## src/rtl/mem_port_arbiter.sv

```systemverilog
// Single-port RAM arbiter between the CPU memory interface and a secondary (loader/DMA) port.
// CPU wins by default; a saturating starvation counter forces a DMA slot after STARVE_MAX denials.
module mem_port_arbiter #(
  parameter int ADDR_W     = 9,
  parameter int DATA_W     = 16,
  parameter int STARVE_MAX = 4
) (
  input  logic              clk,
  input  logic              rst,
  input  logic [1:0]        cpu_mem_cmd,
  input  logic [ADDR_W-1:0] cpu_addr,
  input  logic [DATA_W-1:0] cpu_wdata,
  output logic [DATA_W-1:0] cpu_rdata,
  output logic              cpu_stall,
  input  logic              dma_req,
  input  logic              dma_we,
  input  logic [ADDR_W-1:0] dma_addr,
  input  logic [DATA_W-1:0] dma_wdata,
  output logic              dma_gnt,
  output logic [DATA_W-1:0] dma_rdata,
  output logic              dma_rvalid,
  output logic [ADDR_W-1:0] ram_addr,
  output logic              ram_we,
  output logic [DATA_W-1:0] ram_wdata,
  input  logic [DATA_W-1:0] ram_rdata
);

  localparam logic [1:0] CMD_READ  = 2'b01;
  localparam logic [1:0] CMD_WRITE = 2'b10;
  localparam logic [2:0] FORCE_CNT = 3'(STARVE_MAX);

  logic [2:0] wait_cnt_q, wait_cnt_d;
  logic       dma_rvalid_q, dma_rvalid_d;
  logic       cpu_active;
  logic       dma_sel;

  // State register: wait_cnt is the starvation FSM (COUNT 0..STARVE_MAX-1, FORCE = STARVE_MAX).
  // NOTE: sequential state uses non-blocking assignments so every register samples pre-edge values.
  always_ff @(posedge clk or negedge rst) begin
    if (!rst) begin
      wait_cnt_q   <= 3'd0;
      dma_rvalid_q <= 1'b0;
    end else begin
      wait_cnt_q   <= wait_cnt_d;
      dma_rvalid_q <= dma_rvalid_d;
    end
  end

  // Next-state logic.
  // NOTE: every combinational output gets a default first, so no path can infer a latch.
  always_comb begin
    wait_cnt_d   = wait_cnt_q;
    dma_rvalid_d = dma_sel & ~dma_we;
    if (!dma_req || dma_sel) begin
      wait_cnt_d = 3'd0;
    end else if (wait_cnt_q < FORCE_CNT) begin
      wait_cnt_d = wait_cnt_q + 3'd1;
    end
  end

  // Output logic: grant decision and RAM port mux.
  always_comb begin
    cpu_active = (cpu_mem_cmd == CMD_READ) || (cpu_mem_cmd == CMD_WRITE);
    dma_sel    = rst & dma_req & (~cpu_active | (wait_cnt_q == FORCE_CNT));
    dma_gnt    = dma_sel;
    cpu_stall  = rst & cpu_active & dma_sel;
    ram_addr   = cpu_addr;
    ram_wdata  = cpu_wdata;
    ram_we     = (cpu_mem_cmd == CMD_WRITE) & rst;
    if (dma_sel) begin
      ram_addr  = dma_addr;
      ram_wdata = dma_wdata;
      ram_we    = dma_we;
    end
  end

  // Read data is shared; each side qualifies it by its own timing.
  assign cpu_rdata  = ram_rdata;
  assign dma_rdata  = ram_rdata;
  assign dma_rvalid = dma_rvalid_q;

endmodule

```

## config.mk

```make
export PLATFORM = asap7
export DESIGN_NAME = mem_port_arbiter
export DESIGN_NICKNAME = d
export VERILOG_FILES = /design/src/rtl/mem_port_arbiter.sv
export SDC_FILE = /design/constraint.sdc
export NUM_CORES = 1
export LEC_CHECK = 0
export BUFFER_PORTS_ARGS = -buffer_cell BUFx4_ASAP7_75t_R
export CAP_MARGIN = 10
export CORE_MARGIN = 1
export CORE_UTILIZATION = 30
export CORNER = TC
export CTS_BUF_LIST = BUFx8_ASAP7_75t_R
export DETAILED_ROUTE_END_ITERATION = 8
export MAX_ROUTING_LAYER = M5
export PLACE_DENSITY = 0.78
export SYNTH_ARGS = -nofsm -noshare
export SYNTH_HDL_FRONTEND = slang
export SYNTH_SLANG_ARGS = --single-unit
```

## constraint.sdc

```tcl
# times in ps, capacitances in fF
create_clock -name clk -period 350 [get_ports clk]
set_clock_uncertainty 20 [all_clocks]
set_input_delay 52.5 -clock clk [delete_from_list [all_inputs] [get_ports clk]]
set_output_delay 52.5 -clock clk [all_outputs]
set_load 5 [all_outputs]
```

* Word-level counts from Yosys, hierarchy flattened
Index checks and enable logic that the tools add are counted. W data, S select, Z words.
Storage, ports and cells: register bits 4, bits of input ports 72, output and inout bits 61, word-level logic and storage cells 25
Cells by class: $add $sub $neg 1, $lt $le $gt $ge 1, eq/ne operators 3, muxes and demuxes 5, bitwise gates (word level) 9, reductions and logical operators 4
Operator list (count):
- $mux W16 | 1
- $mux W9 | 1
- $and A1 B1 Y1 | 6
- $mux W3 | 2
- $add A3 B1 Y3 const B | 1
- $eq A3 B3 Y1 const B | 1
- $lt A3 B3 Y1 const B | 1
- $eq A2 B1 Y1 const B | 1
- $eq A2 B2 Y1 const B | 1
- $logic_or A1 B1 Y1 | 2
- $not A1 Y1 | 2
- $reduce_bool A2 Y1 | 1
- $logic_not A1 Y1 | 1
- $mux W1 | 1
- $or A1 B1 Y1 | 1

* Logic depth before layout (Yosys ltp)
depth after elaboration 7, depth in mapped cells 5, depth with buffers taken out 4

* Least setup slack after synthesis
Ideal clock, no wire load.
path type register to output, from register wait_cnt_q[2], to output ram_addr[8], arrival 211.3 ps, data required time 277.5 ps, path slack 66.2 ps, stages on the path, launching flop included 6, path buffers 1, path through DFFASRHQNx1 INVx1 AO31x2 NAND2x2 BUFx6f AO21x1
Between the ends: word-level cells in the longest chain between the ends 4
Ends and longest elaborated chain:
- start: declaration | line 32 | logic [2:0] wait_cnt_q, wait_cnt_d;
- start signal: assignment | line 44 | wait_cnt_q <= wait_cnt_d;
- $eq A3 B3 Y1 | line 64 | dma_sel = rst & dma_req & (~cpu_active | (wait_cnt_q == FORCE_CNT));
- $or A1 B1 Y1 | line 64
- $and A1 B1 Y1 | line 64
- $mux W9 | line 70 | if (dma_sel) begin
- end: declaration | line 22 | output logic [ADDR_W-1:0] ram_addr,
Every way passes these cells.

* Worst setup path in the final report
from register wait_cnt_q[0], to output ram_wdata[2]
Between the ends: word-level cells in the longest chain between the ends 4
Ends and longest elaborated chain:
- $eq A3 B3 Y1 | line 64
- $or A1 B1 Y1 | line 64
- $and A1 B1 Y1 | line 64
- $mux W16 | line 70
- end: declaration | line 24 | output logic [DATA_W-1:0] ram_wdata,
Every way passes these cells.

==> results.txt <==
----------------------------------------------------
[Outcome]
  Status ... finished, final reports clean

[Synthesis]
  Most instantiated library cell after synthesis ... BUFx2_ASAP7_75t_R
  Asr flop ratio synth ... between 90% and 100%
  Number of standard cells after synthesis ... roughly 110
  Library cells used by synthesis ... 17
  Count of yosys warnings during synthesis ... 1
  Cell area after technology mapping ... roughly 11 µm²
  Commonest register cell after synthesis ... DFFASRHQNx1_ASAP7_75t_R
  Area leader, netlist ... AND3x1_ASAP7_75t_R
  Cell types with the highest counts after synthesis ... BUFx2_ASAP7_75t_R, AND3x1_ASAP7_75t_R, AO21x2_ASAP7_75t_R
  Top cell type's share of synthesized area ... approximately 22%
  Average cell area after synthesis ... ~0.10 µm²
  Number of synthesized register bits ... 4
  Largest cells by area after synthesis ... AND3x1_ASAP7_75t_R, BUFx2_ASAP7_75t_R, AO21x2_ASAP7_75t_R
  Share of the yosys chip area belonging to registers ... a little over an eighth

[STA]
  Least-Margin Pin Slew ... between 60 and 70 ps
  Final hold violation count ... 0
  Period Utilization, post-route ... 98.5%
  Fin crit period ... 345 ps
  Number of slew-limit violations in the final report ... 0
  Max Clk Rate ... around 2.9 GHz
  Unrepaired setup endpoints after global routing ... false
  Setup violations, final ... 0
  Tightest slew margin relative to the limit ... around four fifths
  Final sum of negative setup slack ... 0 ps

[Placed design]
  IO buf count ... between 80 and 90
  Weighted congestion at the end of routability-driven global placement ... 0.594
  Post-Place Cell Area ... between 15 and 20 µm²
  Post-detailed-placement half-perimeter wirelength ... roughly 320 µm

[Worst setup path]
  Critical Setup Path Class ... reg -> out
  Worst path arrival time ... ~270 ps
  Worst path slowest cell ... DFFASRHQNx1_ASAP7_75t_R
  Largest stage delay, worst path ... 79 ps
  Worst endpoint required time ... around 280 ps
  Endpoint class of the critical path ... output port
  Startpoint type of the worst setup path ... register
  Cell class contributing the biggest share of worst-path delay ... flip-flops
  Buf/Inv on CP ... 2
  Worst path cell trace ... AO31x2, BUFx6f, AND3x1, AO21x2, BUFx4
  Critical path peak fanout ... 26

[Hold path]
  Min-Delay Path Class ... in -> async

[Route]
  Number of vias per cell after detailed routing ... about 5.7
  DRC marker count from the first detailed-route iteration ... 8
  DRC violations left ... 0
  Total length of routed wires ... 374 µm
  Count of nets left with antenna violations after detail routing ... 0
  Total number of vias ... around 1,200
  Average routed wire per standard cell ... between 1.5 and 2 µm
  First-pass iteration count of the detailed router ... 2

[CTS]
  Number of buffers created by CTS ... 3
  Maximum number of buffers from clock root to sink ... 2
  Clock transition at the registers of the reported paths ... a little under 9 ps
  Clock H-tree levels ... 1
  Sinks on the clock net ... 4
  Clock tree from TritonCTS ... built
  Root buffer cell ... BUFx8_ASAP7_75t_R
  Insertion delay of the later-clocked pin in the worst-skew pair ... between 40 and 50 ps

[GRT]
  Global-route total usage across every layer ... between 8 and 9%
  Largest net degree at the start of global routing ... 27
  Total overflow reported by the global router ... 0
  Vias in the first global route ... 1,303
  First-pass GRT wire length ... 575 µm

[Final layout]
  Fill cell total of the finished layout ... a little over 200
  Diode count ... 0
  Finished Cell Area ... 19.4 µm²
  Layout Utilization ... around 53%
  Final nets ... approximately 250
  Area grow syn2layout ... 69.3%
  Fraction of layout instances using a drive strength above 1 ... roughly 70%

[Power and ir drop]
  Sequential cell fraction of total power ... about a tenth
  Cell internal pwr ... 0.0788 mW
  Net switching fraction of the power ... about a third
  Clock share of power ... between 20% and 30%
  Worst IR drop on VDD ... approximately 0.0022 V
  Power density relative to cell area ... approximately 6100 mW/mm²
  Net switching power ... about 0.04 mW
  Leakage power summed over all cells ... 18.5 nW
  Gate power share ... around 60%

[Floorplan]
  Area of the core ... around 37 µm²
  Initial standard-cell utilization of the core ... between 30% and 40%
  Top-Level Pins ... between 100 and 150
  Die boundary height ... 8.18 µm
  Number of rows created at floorplan ... 22
  Die Wd ... 8.18 µm
  Die Area ... 67.0 µm²

[Flow run]
  Max-cap check violation count ... 0

----------------------------------------------------
-- cell families after synthesis --
group	count (synthesis)	synth area share (%)
xor+xnor	2	2.92
buf+inv	43	29.5
flops	4	13.2
simple gates	35	27.4
compound gates	29	26.6
other cells	1	0.381
-- area by class of cell --
class	count	area, µm²	area share (%)
Clock buffer	3	0.525	2.70
Sequential cell	4	1.52	7.81
Inverter	4	0.190	0.976
Tie cell	4	0.175	0.901
Multi-Input combinational cell	67	6.68	34.4
Tap cell	44	1.28	6.61
Timing Repair Buffer	89	9.05	46.6
-- per-stage QoR --
step	power, mW	cells	worst slack (ps)	hold slack [ps]
2_1_floorplan	0.0682	117	66.2	11.3
3_3_place_gp	0.0824	209	30.1	32.3
3_5_place_dp	0.0832	209	26.5	32.4
4_1_cts	0.119	214	2.09	4.10
5_1_grt	0.122	215	0.983	4.48
6_report	0.119	215	5.41	4.59
-- flip-flops by register name (all words and copies together), names as in the netlist --
name        cells
dma_rvalid      1
wait_cnt_q      3
-- worst paths after layout --
check / startpoint / endpoint / slack, ps / depth (start not counted)
setup reg to reg: wait_cnt_q[0] / wait_cnt_q[1] / 93 / 4
hold reg to reg: wait_cnt_q[1] / wait_cnt_q[2] / 65 / 2
max in group asynchronous: rst / wait_cnt_q[0] / 292 / 2
setup / recovery: wait_cnt_q[0] / ram_wdata[2] / 5 / 5
min in group clk: dma_we / dma_rvalid / 10 / 2
hold / removal: rst / wait_cnt_q[2] / 5 / 2
-- worst reg2reg max path: stages, from the launching register on --
cell	delay [ps]
DFFASRHQNx1_ASAP7_75t_R	79
AO31x2_ASAP7_75t_R	38
NAND2x2_ASAP7_75t_R	34
BUFx3_ASAP7_75t_R	34
AND4x2_ASAP7_75t_R	34
-- cells in the final DEF (no fill, tap or decap) --
cell	count
AND2x2_ASAP7_75t_R	1
AND3x1_ASAP7_75t_R	29
AND4x2_ASAP7_75t_R	1
AO21x1_ASAP7_75t_R	5
AO21x2_ASAP7_75t_R	21
AO31x2_ASAP7_75t_R	1
BUFx2_ASAP7_75t_R	1
BUFx3_ASAP7_75t_R	3
BUFx4_ASAP7_75t_R	84
BUFx6f_ASAP7_75t_R	1
BUFx8_ASAP7_75t_R	3
DFFASRHQNx1_ASAP7_75t_R	4
INVx1_ASAP7_75t_R	3
INVx2_ASAP7_75t_R	1
NAND2x2_ASAP7_75t_R	2
NOR2x1_ASAP7_75t_R	2
OAI21x1_ASAP7_75t_R	2
OR3x1_ASAP7_75t_R	1
TIEHIx1_ASAP7_75t_R	4
XNOR2x1_ASAP7_75t_R	1
XNOR2x2_ASAP7_75t_R	1
-- power groups by stage --
stage,combinational [mW],sequential [mW],clock [mW]
5_1_grt,0.0737,0.0124,0.0360
2_1_floorplan,0.0559,0.0123,0
6_report,0.0715,0.0123,0.0349
3_5_place_dp,0.0707,0.0125,0
3_3_place_gp,0.0700,0.0124,0
4_1_cts,0.0717,0.0124,0.0354
-- timing repair --
| action | CTS | global route |
|---|---|---|
| hold buffers | 1 | 0 |
| gates cloned | 1 | 0 |
| setup buffers | 0 | 1 |
| hold endpoints to repair | 4 | 0 |
| setup endpoints to repair | 23 | 26 |
| resized for setup | 2 | 0 |
-- metal layers --
metal / track usage, % / wire length, µm
M3: 12.7 / 153
M7: - / 0
M5: 5.86 / 56
M6: - / 0
M4: 4.12 / 59
M2: 11.5 / 105
(Power assumes the default switching activity.)
